## src/rtl/if_stage_mc_if.sv

```systemverilog
// Instruction-memory fetch channel: request/address out, one-cycle ack/data back.
// The fetch stage drives the master side; the memory model drives the slave side.
interface if_stage_mc_if;
    logic        req;
    logic [31:0] addr;
    logic        ack;
    logic [31:0] rdata;

    modport master (output req, output addr, input ack, input rdata);
    modport slave  (input req, input addr, output ack, output rdata);
endinterface

```

## src/rtl/if_stage_mc.sv

```systemverilog
// Instruction-fetch stage with IF/ID register: variable-latency fetch, decode freeze,
// and EXE redirect, including a redirect that lands while a fetch is still outstanding.
module if_stage_mc #(
    parameter logic [31:0] RESET_PC = 32'h0000_0000
) (
    input  logic                 clk,
    input  logic                 rst,
    input  logic                 freeze,
    input  logic                 branch_taken,
    input  logic [31:0]          branch_addr,
    if_stage_mc_if.master        imem,
    output logic [31:0]          PC,
    output logic [31:0]          Instruction,
    output logic                 valid
);

    typedef enum logic [1:0] {
        S_WAIT  = 2'd0,
        S_HOLD  = 2'd1,
        S_DRAIN = 2'd2
    } state_t;

    state_t      state_q, state_d;
    logic [31:0] pc_q, pc_d;
    logic [31:0] target_q, target_d;
    logic [31:0] skid_pc_q, skid_pc_d;
    logic [31:0] skid_instr_q, skid_instr_d;
    logic [31:0] if_pc_d, if_instr_d;
    logic        if_valid_d;
    logic [31:0] pc_plus4;

    assign pc_plus4  = pc_q + 32'd4;
    // A request is held from the cycle it rises until its ack; only HOLD and reset lower it.
    assign imem.req  = !rst && (state_q != S_HOLD);
    assign imem.addr = pc_q;

    always_comb begin
        // NOTE: every signal written here gets a default first, so no path can infer a latch.
        state_d      = state_q;
        pc_d         = pc_q;
        target_d     = target_q;
        skid_pc_d    = skid_pc_q;
        skid_instr_d = skid_instr_q;
        if_pc_d      = PC;
        if_instr_d   = Instruction;
        if_valid_d   = valid;

        if (branch_taken) begin
            if_pc_d    = '0;
            if_instr_d = '0;
            if_valid_d = 1'b0;
            case (state_q)
                S_WAIT, S_DRAIN: begin
                    // An ack in the redirect cycle retires the wrong-path fetch at once.
                    if (imem.ack) begin
                        pc_d    = branch_addr;
                        state_d = S_WAIT;
                    end else begin
                        target_d = branch_addr;
                        state_d  = S_DRAIN;
                    end
                end
                S_HOLD: begin
                    pc_d    = branch_addr;
                    state_d = S_WAIT;
                end
                default: state_d = S_WAIT;
            endcase
        end else begin
            case (state_q)
                S_WAIT: begin
                    if (imem.ack) begin
                        pc_d = pc_plus4;
                        if (freeze) begin
                            skid_pc_d    = pc_plus4;
                            skid_instr_d = imem.rdata;
                            state_d      = S_HOLD;
                        end else begin
                            if_pc_d    = pc_plus4;
                            if_instr_d = imem.rdata;
                            if_valid_d = 1'b1;
                        end
                    end else if (!freeze) begin
                        if_instr_d = '0;
                        if_valid_d = 1'b0;
                    end
                end
                S_HOLD: begin
                    if (!freeze) begin
                        if_pc_d    = skid_pc_q;
                        if_instr_d = skid_instr_q;
                        if_valid_d = 1'b1;
                        state_d    = S_WAIT;
                    end
                end
                S_DRAIN: begin
                    if (!freeze) begin
                        if_instr_d = '0;
                        if_valid_d = 1'b0;
                    end
                    if (imem.ack) begin
                        pc_d    = target_q;
                        state_d = S_WAIT;
                    end
                end
                default: state_d = S_WAIT;
            endcase
        end
    end

    // NOTE: state is updated with non-blocking assignments so every register samples pre-edge values.
    always_ff @(posedge clk) begin
        if (rst) begin
            state_q     <= S_WAIT;
            pc_q        <= RESET_PC;
            PC          <= '0;
            Instruction <= '0;
            valid       <= 1'b0;
        end else begin
            state_q     <= state_d;
            pc_q        <= pc_d;
            PC          <= if_pc_d;
            Instruction <= if_instr_d;
            valid       <= if_valid_d;
        end
    end

    // NOTE: skid and target payloads are not reset; they are only read in HOLD/DRAIN,
    // which reset leaves, so the state register alone encodes "skid empty".
    always_ff @(posedge clk) begin
        target_q     <= target_d;
        skid_pc_q    <= skid_pc_d;
        skid_instr_q <= skid_instr_d;
    end

endmodule

```

## src/flat_wrapper.sv

```systemverilog
// flat-port wrapper written by rule: the top's interface ports become plain ports
module if_stage_mc_flat 
#(
    parameter logic [31:0] RESET_PC = 32'h0000_0000
)
  (clk, rst, freeze, branch_taken, branch_addr, PC, Instruction, valid, imem_req, imem_addr, imem_ack, imem_rdata);
  if_stage_mc_if imem_i ();
  input  logic clk;
  input  logic rst;
  input  logic freeze;
  input  logic branch_taken;
  input  logic [31:0] branch_addr;
  output logic [31:0] PC;
  output logic [31:0] Instruction;
  output logic valid;
  output wire logic [$bits(imem_i.req)-1:0] imem_req;
  output wire logic [$bits(imem_i.addr)-1:0] imem_addr;
  input wire logic [$bits(imem_i.ack)-1:0] imem_ack;
  input wire logic [$bits(imem_i.rdata)-1:0] imem_rdata;
  assign imem_req = imem_i.req;
  assign imem_addr = imem_i.addr;
  assign imem_i.ack = imem_ack;
  assign imem_i.rdata = imem_rdata;
  if_stage_mc #(.RESET_PC(RESET_PC)) u_core (.clk(clk), .rst(rst), .freeze(freeze), .branch_taken(branch_taken), .branch_addr(branch_addr), .imem(imem_i), .PC(PC), .Instruction(Instruction), .valid(valid));
endmodule
```

## config.mk

```make
export PLATFORM = asap7
export DESIGN_NAME = if_stage_mc_flat
export DESIGN_NICKNAME = d
export VERILOG_FILES = /design/src/rtl/if_stage_mc_if.sv /design/src/rtl/if_stage_mc.sv /design/src/flat_wrapper.sv
export SDC_FILE = /design/constraint.sdc
export NUM_CORES = 1
export LEC_CHECK = 0
export ABC_AREA = 1
export BUFFER_PORTS_ARGS = -buffer_cell BUFx3_ASAP7_75t_R
export CAP_MARGIN = 20
export CORE_MARGIN = 1.5
export CORE_UTILIZATION = 24
export CORNER = WC
export CTS_BUF_LIST = BUFx2_ASAP7_75t_R
export CTS_CLUSTER_DIAMETER = 25
export CTS_CLUSTER_SIZE = 40
export DETAILED_ROUTE_END_ITERATION = 10
export PLACE_DENSITY_LB_ADDON = 0.15
export SETUP_SLACK_MARGIN = 2.0
export SLEW_MARGIN = 25
export SYNTH_ARGS = -nofsm -noshare
export SYNTH_HDL_FRONTEND = slang
export SYNTH_SLANG_ARGS = --single-unit
```

## constraint.sdc

```tcl
# times in ps, capacitances in fF
create_clock -name clk -period 750 [get_ports clk]
set_input_delay 75 -clock clk [delete_from_list [all_inputs] [get_ports clk]]
set_output_delay 75 -clock clk [all_outputs]
set_load 1 [all_outputs]
```

=== Word-level counts from Yosys, hierarchy flattened ===
Index checks and enable logic that the tools add are counted.

* Reduce and logical (&&, ||, !) cells: 14
* Add/subtract/negate cells: 1
* Eq/ne operators: 13
* Bitwise operators: 2
* Muxes and demuxes: 27

{| class="wikitable"
|+ Operator list
! operator !! number
|-
| 32-bit 2-to-1 mux || 11
|-
| 32-bit case mux with 2 select lines || 3
|-
| 32-bit case mux with 3 select lines || 1
|-
| 32-bit by 3-bit adder with 32-bit output (second input constant) || 1
|-
| 3-bit != test (second input constant) || 6
|-
| 2-bit 2-to-1 mux || 7
|-
| 4-bit AND reduction || 3
|-
| 2-bit != test (second input constant) || 3
|-
| 2-bit case mux with 3 select lines || 1
|-
| 3-bit AND reduction || 2
|-
| 3-bit nonzero test || 2
|-
| 5-bit AND reduction || 1
|-
| 2-bit OR reduction || 2
|-
| 1-bit 2-to-1 mux || 3
|-
| 3-bit by 1-bit != test with 1-bit output (second input constant) || 1
|-
| 1-bit case mux with 3 select lines || 1
|-
| 2-bit by 1-bit == test with 1-bit output (second input constant) || 1
|-
| 2-bit == test (second input constant) || 1
|-
| 2-bit zero test || 1
|-
| 2-bit by 1-bit != test with 1-bit output (second input constant) || 1
|-
| 1-bit NOT || 2
|-
| 2-bit nonzero test || 1
|-
| 1-bit logical AND || 1
|-
| 1-bit zero test || 1
|}

* Input port bits: 69
* Logic and storage cells: 65
* Output and inout bits: 98
* Register bits: 195

=== Logic depth before layout (Yosys ltp) ===
Gate-level depths: netlist of the first run.

* Depth in word-level cells: 4
* Gate-level depth with buffers: 10
* Mapped depth without buffers: 10

=== Least setup slack after synthesis of the first run ===
Ideal clock, no wire load.

* Kind: register -> register
* From: register u_core.state_q[0]
* To: register u_core.PC[0]
* Cell stages (with the launch flop): 8
* Path buffers: 2
* Setup time: 27.6 ps
* Clock period less this slack: 420.5 ps
* Arrival time: 392.9 ps
* Path slack: 329.5 ps
* Cells stage by stage: DFFHQNx1 INVx3 NOR2x2 OR3x2 INVx2 BUFx2 OA211x2 BUFx2

* Longest elaborated chain between the ends: 3
* Elaborated cells on any way between the ends: 8
* Classes of those cells: eq/ne (4); mux (1); reduce/logical (3)

{| class="wikitable"
|+ RTL lines
! item !! RTL line !! text
|-
| from (decl) || if_stage_mc.sv:23 || <nowiki>state_t state_q, state_d;</nowiki>
|-
| from (signal assigned) || if_stage_mc.sv:120 || <nowiki>state_q <= state_d;</nowiki>
|-
| 2-bit by 1-bit == test with 1-bit output / 2-bit zero test (equally long branches) || if_stage_mc.sv:70 || <nowiki>case (state_q)</nowiki>
|-
| 2-bit != test (no line) / 2-bit nonzero test (equally long branches) || - ||
|-
| 4-bit AND reduction (no line) || - ||
|-
| to (signal assigned) || if_stage_mc.sv:122 || <nowiki>PC <= if_pc_d;</nowiki>
|-
| to (decl) || if_stage_mc.sv:12 || <nowiki>output logic [31:0] PC,</nowiki>
|}

Several ways; a longest one is shown, not always the timed one.
A chain may end at the register's enable or synchronous reset.

=== Worst setup path in the final report of the first run ===
* From: register u_core.state_q[1]
* To: output imem_req

* Longest elaborated chain between the ends: 2

{| class="wikitable"
|+ RTL lines
! item !! RTL line !! text
|-
| 2-bit by 1-bit != test with 1-bit output || if_stage_mc.sv:34 || <nowiki>assign imem.req = !rst && (state_q != S_HOLD);</nowiki>
|-
| 1-bit logical AND || if_stage_mc.sv:34 ||
|-
| to (decl) || flat_wrapper.sv:16 || <nowiki>output wire logic [$bits(imem_i.req)-1:0] imem_req;</nowiki>
|}

No other way between the ends.

==> results.sh, run 1 <==
export IMPL_grt_total_usage_pct=6.38
export IMPL_gr_total_overflow=0
export IMPL_slew_headroom_pct=37.2
export IMPL_start_util_pct=24.4
export IMPL_status="finished clean"
export IMPL_post_route_min_period_ps=615
export IMPL_viasPerCell=6.31
export IMPL_drive_gt1_share_pct=40.5
export IMPL_syn2layout_area_growth_pct=26.7
export IMPL_fmax_mhz=1630
export IMPL_rows=91
export IMPL_antenna_cells=0
export IMPL_vdd_drop_max_mv=0.809
export IMPL_dp_hpwl_um=2930
export IMPL_tritoncts="done"
export IMPL_hp_class="input pin to register"
export IMPL_finalSetupViolCount=0
export IMPL_power_density_nw_per_um2=3230
export IMPL_place_gp_congestion=0.544
export IMPL_maxSlewViolCount=0
export IMPL_tightest_slew_ps=201
export IMPL_grt_start_max_net_pins=55
export IMPL_worst_path_buf_inv=3
export IMPL_routedWlPerCell_um=2.25
export IMPL_insertion_delay_ps=158
export IMPL_core_area_um2=610
export IMPL_ys_types=31
export IMPL_cts_hold_buf=263
export IMPL_clkPwrFrac_pct=21.6
export IMPL_cts_setup_buffers=0
export IMPL_rsz0062_at_grt="no"
export IMPL_internal_power_uw=411
export IMPL_swShare_pct=32.1
export IMPL_ys_seq_area_share_pct=38.3
export IMPL_cts_resized=0
export IMPL_rrSetupSlack_ps=166
export IMPL_avgSynthCellArea_um2=0.122
export IMPL_drt_wl_total_um=4040
export IMPL_cpLargestDelayFamily="buffers and inverters"
export IMPL_die_w_um=27.9
export IMPL_worstPathArrival_ps=540
export IMPL_seq_power_share_pct=51.2
export IMPL_place_ws_ps=184
export IMPL_wl_m2_um=1880
export IMPL_final_common_cell="BUFx2"
export IMPL_clock_path_buffers=2
export IMPL_io_pins=167
export IMPL_yosysWarnings=1
export IMPL_grt_pass1_vias=10926
export IMPL_finalWorstSetupSlack_ps=135
export IMPL_ys_ff_latch=195
export IMPL_finalHoldViolCount=0
export IMPL_cts_clk_slew_worst_paths_ps=90
export IMPL_io_buffers=166
export IMPL_critPathMaxFanout=30
export IMPL_start_kind="register"
export IMPL_route_vias_total=11327
export IMPL_die_area_um2=778
export IMPL_cts_sinks=195
export IMPL_cts_htree_levels=4
export IMPL_crit_slowest_cell="DFFHQNx2"
export IMPL_grt_pass1_wl_um=6100
export IMPL_finalCritPeriodShare_pct=82.0
export IMPL_wl_m3_um=1790
export IMPL_synth_area_um2=149
export IMPL_finClkSkew_ps=16.7
export IMPL_drtIter0Drc=150
export IMPL_end_kind="primary output"
export IMPL_nets=1668
export IMPL_fin_setup_tns_ps=0
export IMPL_drtAntennaViolNets=0
export IMPL_cts_root_buf="BUFx2"
export IMPL_synthCells=1214
export IMPL_max_stage_delay_ps=123
export IMPL_final_cell_mix="290 x BUFx2, 194 x DFFHQNx1, 167 x BUFx3, 150 x INVx1, 149 x AO21x1"
export IMPL_power_switching_uw=195
export IMPL_cts_buffers_inserted=17
export IMPL_maxCapViolations=0
export IMPL_critPathRequiredTime_ps=675
export IMPL_syn_nets=1283
export IMPL_crit_chain="INVx3, NOR2x2, BUFx2, NOR2x1, BUFx3"
export IMPL_m4WireLength_um=238
export IMPL_crit_type="register to primary output"
export IMPL_share_comb_of_total_power_pct=27.2
export IMPL_dr_pass1_iters=4
export IMPL_die_h_um=27.9
export IMPL_leakagePower_nw=2250
export IMPL_drc_errors=0
[state kept, by name, summed over array words and instances, names as in the netlist]
register	count
u_core.target_q	32
u_core.valid	1
u_core.skid_instr_q	32
u_core.state_q	2
u_core.Instruction	32
u_core.PC	32
u_core.imem.addr	32
u_core.skid_pc_q	32
[cells by family after synthesis]
logic type             share of synthesized area [%]
AO/OA/AOI/OAI                                   30.2
XOR/XNOR                                        1.62
buffers and inverters                           9.36
flip-flops                                      38.3
AND/OR/NAND/NOR                                 20.6
[through the flow]
step           instances  util (%)  hold WS, ps  power [mW]  cell area (um^2)
2_1_floorplan       1214         -         73.6       0.426               149
4_1_cts             1791      30.8        0.146       0.616               188
5_1_grt             1794      30.9         2.90       0.637               188
6_report            1794      30.9         31.3       0.608               188
3_5_place_dp        1496      26.9         76.0       0.459               164
3_3_place_gp        1488      26.7         75.6       0.456               163
[layout make-up]
class | count | area (um^2)
inverter | 159 | 7.14
tap | 182 | 5.31
multi-input combinational | 773 | 77.9
sequential | 195 | 56.9
clock inverter | 15 | 3.30
fill | 2986 | 422
clock buffer | 17 | 1.24
timing repair buffer | 453 | 36.6
[Yosys cell counts, drive strengths merged]
master | instances | area (um^2)
AND2 | 28 | 2.45
AND3 | 4 | 0.467
AO21 | 150 | 13.1
AO22 | 1 | 0.131
AO31 | 1 | 0.233
AO32 | 34 | 3.97
AOI21 | 94 | 11.0
AOI211 | 8 | 1.40
AOI221 | 4 | 0.816
BUF | 87 | 6.81
DFFHQN | 195 | 56.9
INV | 159 | 7.10
NAND2 | 131 | 11.7
NAND3 | 6 | 0.962
NOR2 | 141 | 12.6
NOR3 | 4 | 0.642
OA21 | 84 | 8.57
OA211 | 3 | 0.350
OAI21 | 44 | 5.13
OAI22 | 1 | 0.146
OR2 | 15 | 1.31
OR3 | 5 | 0.452
XOR2 | 15 | 2.41
[worst reg2reg max path, delay by kind of cell (launching register included)]
kind / cells / stage delay [ps]
and+or+nand+nor: 2 / 134
DFF: 1 / 139
buffers and inverters: 2 / 183
AOI/OAI and AO/OA: 3 / 115
[per-layer routing]
metal  up-vias  GRT usage (%)  part of all wire [%]
M6           0              0                     0
M7           -              0                     0
M5           0           1.77                   3.4
M1        4710              -                     -
M2        6094           15.6                    46
M3         408           11.9                    44
M4         115           2.03                   5.9
[worst paths after layout]
check / from / end / cells after the start
worst max-delay path: u_core.state_q[1]$_SDFFE_PP0P_ / imem_req / 5
worst min register to register: u_core.skid_pc_q[25]$_DFFE_PP_ / u_core.skid_pc_q[25]$_DFFE_PP_ / 1
worst max register to register: u_core.state_q[0]$_SDFFE_PP0P_ / u_core.PC[17]$_SDFFE_PP0P_ / 7
worst min-delay path: rst / u_core.valid$_SDFFE_PP0P_ / 5
[power groups by stage]
stage	sequential (mW)	clock (mW)	combinational, mW
after detailed placement	0.321	0	0.138
after CTS	0.312	0.138	0.167
after floorplan	0.317	0	0.110
final	0.311	0.132	0.165
after global routing	0.314	0.146	0.176
after global placement	0.321	0	0.136
Power figures use the tool's default switching activity.
==> inputs of run 2 (changes only) <==
--- a/config.mk
+++ b/config.mk
@@ -5,7 +5,7 @@
 export SDC_FILE = /design/constraint.sdc
 export NUM_CORES = 1
 export LEC_CHECK = 0
-export ABC_AREA = 1
+export ABC_AREA = 0
 export BUFFER_PORTS_ARGS = -buffer_cell BUFx3_ASAP7_75t_R
 export CAP_MARGIN = 20
 export CORE_MARGIN = 1.5
==> constraint.sdc (replaced) <==
# times in ps, capacitances in fF
create_clock -name clk -period 530 [get_ports clk]
set_input_delay 53 -clock clk [delete_from_list [all_inputs] [get_ports clk]]
set_output_delay 53 -clock clk [all_outputs]
set_load 1 [all_outputs]
==> run 2 against run 1 <==
Effect of this change:
- register-to-register slack worse by 140 ps
- sequential power is 37% higher
- power rose by 33%
- first-iteration DRC count up 55%
- critical endpoint is now u_core.imem.addr[26]$_SDFFE_PP0P_
- largest cell class unchanged
==> results.sh, run 2 <==
export IMPL_status="finished clean"
export IMPL_final_cell_mix="393 x BUFx2, 194 x DFFHQNx1, 174 x BUFx3, 151 x INVx1, 134 x AO21x1"
export IMPL_drc_errors=0
export IMPL_min_from="branch_taken"
export IMPL_vdd_drop_max_mv=1.14
export IMPL_postLayoutCoreUtil_pct=31.4
export IMPL_clock_path_buffers=2
export IMPL_drtIter0Drc=233
export IMPL_nets=1645
export IMPL_yosysWarnings=1
export IMPL_io_pins=167
export IMPL_dp_hpwl_um=2810
export IMPL_tightest_slew_ps=218
export IMPL_grt_pass1_vias=10492
export IMPL_holdPathEnd="u_core.state_q[1]$_SDFFE_PP0P_"
export IMPL_maxCapViolations=0
export IMPL_finalHoldViolCount=0
export IMPL_whs_path_depth=4
export IMPL_finalCritPeriodShare_pct=96.1
export IMPL_power_density_nw_per_um2=4450
export IMPL_route_vias_total=11722
export IMPL_insertion_delay_ps=154
export IMPL_finClkSkew_ps=14.3
export IMPL_rows=89
export IMPL_synth_area_um2=140
export IMPL_critPathRequiredTime_ps=660
export IMPL_worstPathArrival_ps=639
export IMPL_hp_class="input pin to register"
export IMPL_finalSetupViolCount=0
export IMPL_ys_ff_latch=195
export IMPL_slew_headroom_pct=31.8
export IMPL_ys_seq_area_share_pct=40.5
export IMPL_r2r_end="u_core.imem.addr[26]$_SDFFE_PP0P_"
export IMPL_cts_resized=0
export IMPL_ys_types=34
export IMPL_maxSlewViolCount=0
export IMPL_avgSynthCellArea_um2=0.125
export IMPL_core_area_um2=580
export IMPL_yosysMostFrequentCell="DFFHQNx1"
export IMPL_grt_start_max_net_pins=57
export IMPL_synth_area_leader_cell="DFFHQNx1"
export IMPL_place_gp_congestion=0.539
export IMPL_end_kind="register"
export IMPL_tritoncts="done"
export IMPL_io_buffers=166
export IMPL_synth_top_area_share_pct=40.5
export IMPL_drtAntennaViolNets=0
export IMPL_cts_clk_slew_worst_paths_ps=79
export IMPL_cts_htree_levels=4
export IMPL_fmax_mhz=1960
export IMPL_leakagePower_nw=2270
export IMPL_start_util_pct=24.2
export IMPL_die_area_um2=739
export IMPL_hold_ws_ps=25.3
export IMPL_syn2layout_area_growth_pct=29.8
export IMPL_reg2reg_from="u_core.imem.addr[6]$_SDFFE_PP0P_"
export IMPL_rsz0062_at_grt="no"
export IMPL_synth_area_top_cells="DFFHQNx1 41%, AO21x1 8.4%, BUFx2 6.2%"
export IMPL_synth_main_ff_cell="DFFHQNx1"
export IMPL_crit_type="register to register"
export IMPL_drt_wl_total_um=4200
export IMPL_finalNonFillerCells=1765
export IMPL_start_kind="register"
export IMPL_post_route_min_period_ps=509
export IMPL_die_h_um=27.2
export IMPL_cts_sinks=195
export IMPL_reg2reg_depth=7
export IMPL_dp_cells=1397
export IMPL_grt_pass1_wl_um=6150
export IMPL_dr_pass1_iters=4
export IMPL_final_common_cell="BUFx2"
export IMPL_grt_total_usage_pct=6.79
export IMPL_total_power_uw=810
export IMPL_async_flop_share_pct=0
export IMPL_critPathMaxFanout=7
export IMPL_cts_buffers_inserted=17
export IMPL_drive_gt1_share_pct=49.8
export IMPL_rrSetupSlack_ps=21
export IMPL_viasPerCell=6.64
export IMPL_cts_root_buf="BUFx2"
export IMPL_die_w_um=27.2
export IMPL_antenna_cells=0
export IMPL_syn_nets=1194
export IMPL_synthTopCellsByCount="195 x DFFHQNx1, 153 x INVx1, 134 x AO21x1"
export IMPL_gr_total_overflow=0
export IMPL_synthCells=1125
export IMPL_routedWlPerCell_um=2.38
[run 2: cell type report]
class                   instances  area [um^2]
fillers                      2738          398
clock inverters                11        0.802
repair buffers                558         44.1
inverters                     153         6.72
clock buffers                  19         1.39
flip-flops and latches        195         56.9
well taps                     178         5.19
multi-input cells             651         67.2
[run 2: layer usage]
| metal | vias up | wire (um) | track usage [%] |
|---|---|---|---|
| M1 | 4668 | - | - |
| M2 | 6475 | 1940 | 16.8 |
| M3 | 485 | 1850 | 12.3 |
| M4 | 94 | 299 | 2.36 |
| M5 | 0 | 110 | 1.87 |
| M6 | 0 | 0 | 0 |
| M7 | - | 0 | 0 |
[run 2: worst max-delay path by stage]
stage	from	endpoint	slack, ps	depth (start not counted)
after global placement	u_core.imem.addr[9]$_SDFFE_PP0P_	u_core.PC[26]$_SDFFE_PP0P_	34	7
final	u_core.imem.addr[6]$_SDFFE_PP0P_	u_core.imem.addr[26]$_SDFFE_PP0P_	21	7
after CTS	u_core.imem.addr[9]$_SDFFE_PP0P_	u_core.imem.addr[26]$_SDFFE_PP0P_	14	7
after floorplan	u_core.imem.addr[3]$_SDFFE_PP0P_	u_core.PC[31]$_SDFFE_PP0P_	-6	10
after global routing	u_core.state_q[0]$_SDFFE_PP0P_	imem_req	5	5
after detailed placement	u_core.imem.addr[9]$_SDFFE_PP0P_	u_core.PC[26]$_SDFFE_PP0P_	31	7
[run 2: through the flow]
step / setup TNS, ps / cell area (um^2) / setup WS [ps]
2_1_floorplan: -6.46 / 140 / -6.46
4_1_cts: 0 / 178 / 13.7
6_report: 0 / 182 / 20.7
3_3_place_gp: 0 / 155 / 33.7
3_5_place_dp: 0 / 155 / 30.5
5_1_grt: 0 / 182 / 4.68
[run 2: timing repair]
item                                    4_1_cts  5_1_grt
endpoints found under the hold margin       140       67
setup buffers                                 0        4
hold buffers                                279       55
endpoints found under the setup margin        0        2
[run 2: kinds of logic (layout without fill, tap and decap cells)]
logic type	after synthesis	in the layout	synth area share, %
xor gates and xnor gates	20	20	2.30
AOI/OAI and AO/OA	372	372	29.1
and+or+nand+nor	259	259	16.5
buffers and inverters	279	741	11.6
DFF	195	195	40.5
[run 2: critical path, cell delays in order, from the launching register on]
cell and delay [ps]:
DFFHQNx1 97, OR5x1 99, OR4x1 70, BUFx2 51
OR4x1 65, AOI21x1 30, AO21x1 34, AO32x1 36
[run 2: power breakdown]
group	internal [mW]	leakage, nW	switching, mW
clock network	0.0360	29.6	0.121
logic	0.132	1690	0.0950
registers	0.401	549	0.0230
==> inputs of run 3 (changes only) <==
--- a/config.mk
+++ b/config.mk
@@ -15,6 +15,7 @@
 export CTS_CLUSTER_DIAMETER = 25
 export CTS_CLUSTER_SIZE = 40
 export DETAILED_ROUTE_END_ITERATION = 10
+export MAX_ROUTING_LAYER = M5
 export PLACE_DENSITY_LB_ADDON = 0.15
 export SETUP_SLACK_MARGIN = 2.0
 export SLEW_MARGIN = 25
==> run 3 against run 2 <==
Effect of this change:
- non-clock buffer count increased by 4
- clock power increased by 6%
- register-to-register slack worse by 7 ps
- sequential power hardly changed
- design area is 0.38% higher
- power increased by 1.4%
- sequential cell count unchanged
- die area stayed put
- fmax fell by 1.4%
- critical endpoint is now u_core.PC[26]$_SDFFE_PP0P_
- largest power group unchanged
==> results.sh, run 3 (synthesized netlist as in run 2, its figures left out) <==
export IMPL_io_pins=167
export IMPL_postLayoutCoreUtil_pct=31.5
export IMPL_cts_root_buf="BUFx2"
export IMPL_start_kind="register"
export IMPL_finalCritPeriodShare_pct=97.5
export IMPL_finalSetupViolCount=0
export IMPL_gr_total_overflow=0
export IMPL_min_from="freeze"
export IMPL_tritoncts="done"
export IMPL_crit_start="u_core.imem.addr[11]$_SDFFE_PP0P_"
export IMPL_grt_total_usage_pct=8.92
export IMPL_crit_type="register to register"
export IMPL_rsz0062_at_grt="yes"
export IMPL_finClkSkew_ps=15.1
export IMPL_grt_pass1_wl_um=6170
export IMPL_end_kind="register"
export IMPL_m4WireLength_um=287
export IMPL_multi_input_area_um2=67.2
export IMPL_total_power_uw=821
export IMPL_wl_m3_um=1860
export IMPL_drc_errors=0
export IMPL_worstPathArrival_ps=646
export IMPL_place_ws_ps=31.2
export IMPL_hp_class="input pin to register"
export IMPL_finalNonFillerCells=1770
export IMPL_vdd_drop_max_mv=1.31
export IMPL_tightest_slew_ps=220
export IMPL_finalHoldViolCount=0
export IMPL_leakagePower_nw=2280
export IMPL_nets=1649
export IMPL_maxSlewViolCount=0
export IMPL_core_area_um2=580
export IMPL_drtIter0Drc=228
export IMPL_start_util_pct=24.2
export IMPL_final_cell_mix="398 x BUFx2, 194 x DFFHQNx1, 173 x BUFx3, 151 x INVx1, 134 x AO21x1"
export IMPL_die_area_um2=739
export IMPL_post_route_min_period_ps=517
export IMPL_insertion_delay_ps=155
export IMPL_drt_wl_total_um=4230
export IMPL_finalWorstSetupSlack_ps=13.2
export IMPL_critPathMaxFanout=7
export IMPL_io_buffers=166
export IMPL_die_h_um=27.2
export IMPL_cts_clk_slew_worst_paths_ps=81
export IMPL_final_common_cell="BUFx2"
export IMPL_regArea_um2=56.9
export IMPL_maxCapViolations=0
export IMPL_fillCellCount=2729
export IMPL_viasPerCell=6.63
export IMPL_wl_m2_um=1950
export IMPL_status="finished clean"
export IMPL_fmax_mhz=1930
export IMPL_dr_pass1_iters=4
export IMPL_route_vias_total=11740
export IMPL_clock_path_buffers=2
export IMPL_cts_buffers_inserted=17
export IMPL_critPathRequiredTime_ps=659
export IMPL_antenna_cells=0
export IMPL_cts_sinks=195
export IMPL_grt_start_max_net_pins=57
export IMPL_whs_path_depth=6
export IMPL_syn2layout_area_growth_pct=30.3
export IMPL_dp_cells=1396
export IMPL_drtAntennaViolNets=0
export IMPL_cts_htree_levels=4
export IMPL_routedWlPerCell_um=2.39
export IMPL_power_density_nw_per_um2=4490
export IMPL_grt_pass1_vias=10657
export IMPL_dp_hpwl_um=2790
export IMPL_drive_gt1_share_pct=49.9
export IMPL_place_gp_congestion=0.578
export IMPL_slew_headroom_pct=31.1
export IMPL_reg2reg_depth=7
export IMPL_reg2reg_from="u_core.imem.addr[11]$_SDFFE_PP0P_"
export IMPL_rrSetupSlack_ps=13
export IMPL_die_w_um=27.2
export IMPL_rows=89
==> run 3: cell types whose count changed in the layout (fill, tap and decap cells not counted), sizes merged <==
cell	delta
CKINVDC	+1
BUF	+4
==> run 3: power by group <==
part | total, mW | switching (mW) | internal [mW]
Sequential | 0.425 | 0.0229 | 0.401
Combinational | 0.230 | 0.0957 | 0.132
Clock | 0.167 | 0.127 | 0.0393
==> run 3: layer usage <==
metal  up-vias  share of wire [%]  track usage, %
M7           -                  0               -
M5           0                3.2            2.30
M2        6457                 46            17.0
M6           0                  0               -
M4          95                6.8            2.02
M3         510                 44            12.4
M1        4678                  -               -
==> run 3: layout make-up <==
| class | instances | share of cell area [%] |
|---|---|---|
| Multi-Input combinational cell | 651 | 36.7 |
| Sequential cell | 195 | 31.1 |
| Timing Repair Buffer | 562 | 24.2 |
| Inverter | 153 | 3.67 |
| Tap cell | 178 | 2.84 |
| Clock buffer | 19 | 0.757 |
| Clock inverter | 12 | 0.678 |
==> run 3: worst max-delay path, cell delays in order, from the launching register on <==
cell	delay [ps]
DFFHQNx1	96
OR5x1	104
OR4x1	71
BUFx2	51
OR4x1	65
AOI21x1	30
AO21x1	34
OA211x2	37
==> run 3: final timing paths <==
| check | to |
|---|---|
| setup / recovery | u_core.PC[26]$_SDFFE_PP0P_ |
| hold / removal | u_core.state_q[0]$_SDFFE_PP0P_ |
| setup reg to reg | u_core.PC[26]$_SDFFE_PP0P_ |
| hold reg to reg | u_core.skid_pc_q[6]$_DFFE_PP_ |
==> run 3: what timing repair did <==
item                                    4_1_cts  5_1_grt
endpoints found under the setup margin        1        4
setup buffers                                 2        4
gates resized for setup                       1        2
endpoints found under the hold margin       140       57
hold buffers                                287       50
==> run 3: metrics by stage <==
step | hold WS [ps] | area [um^2] | setup TNS, ps
finish | 28.9 | 183 | 0
global route | 1.33 | 183 | 0
CTS | -30.4 | 179 | 0
detailed placement | 75.0 | 155 | 0
global placement | 74.5 | 155 | 0
floorplan | 57.2 | 140 | -6.46
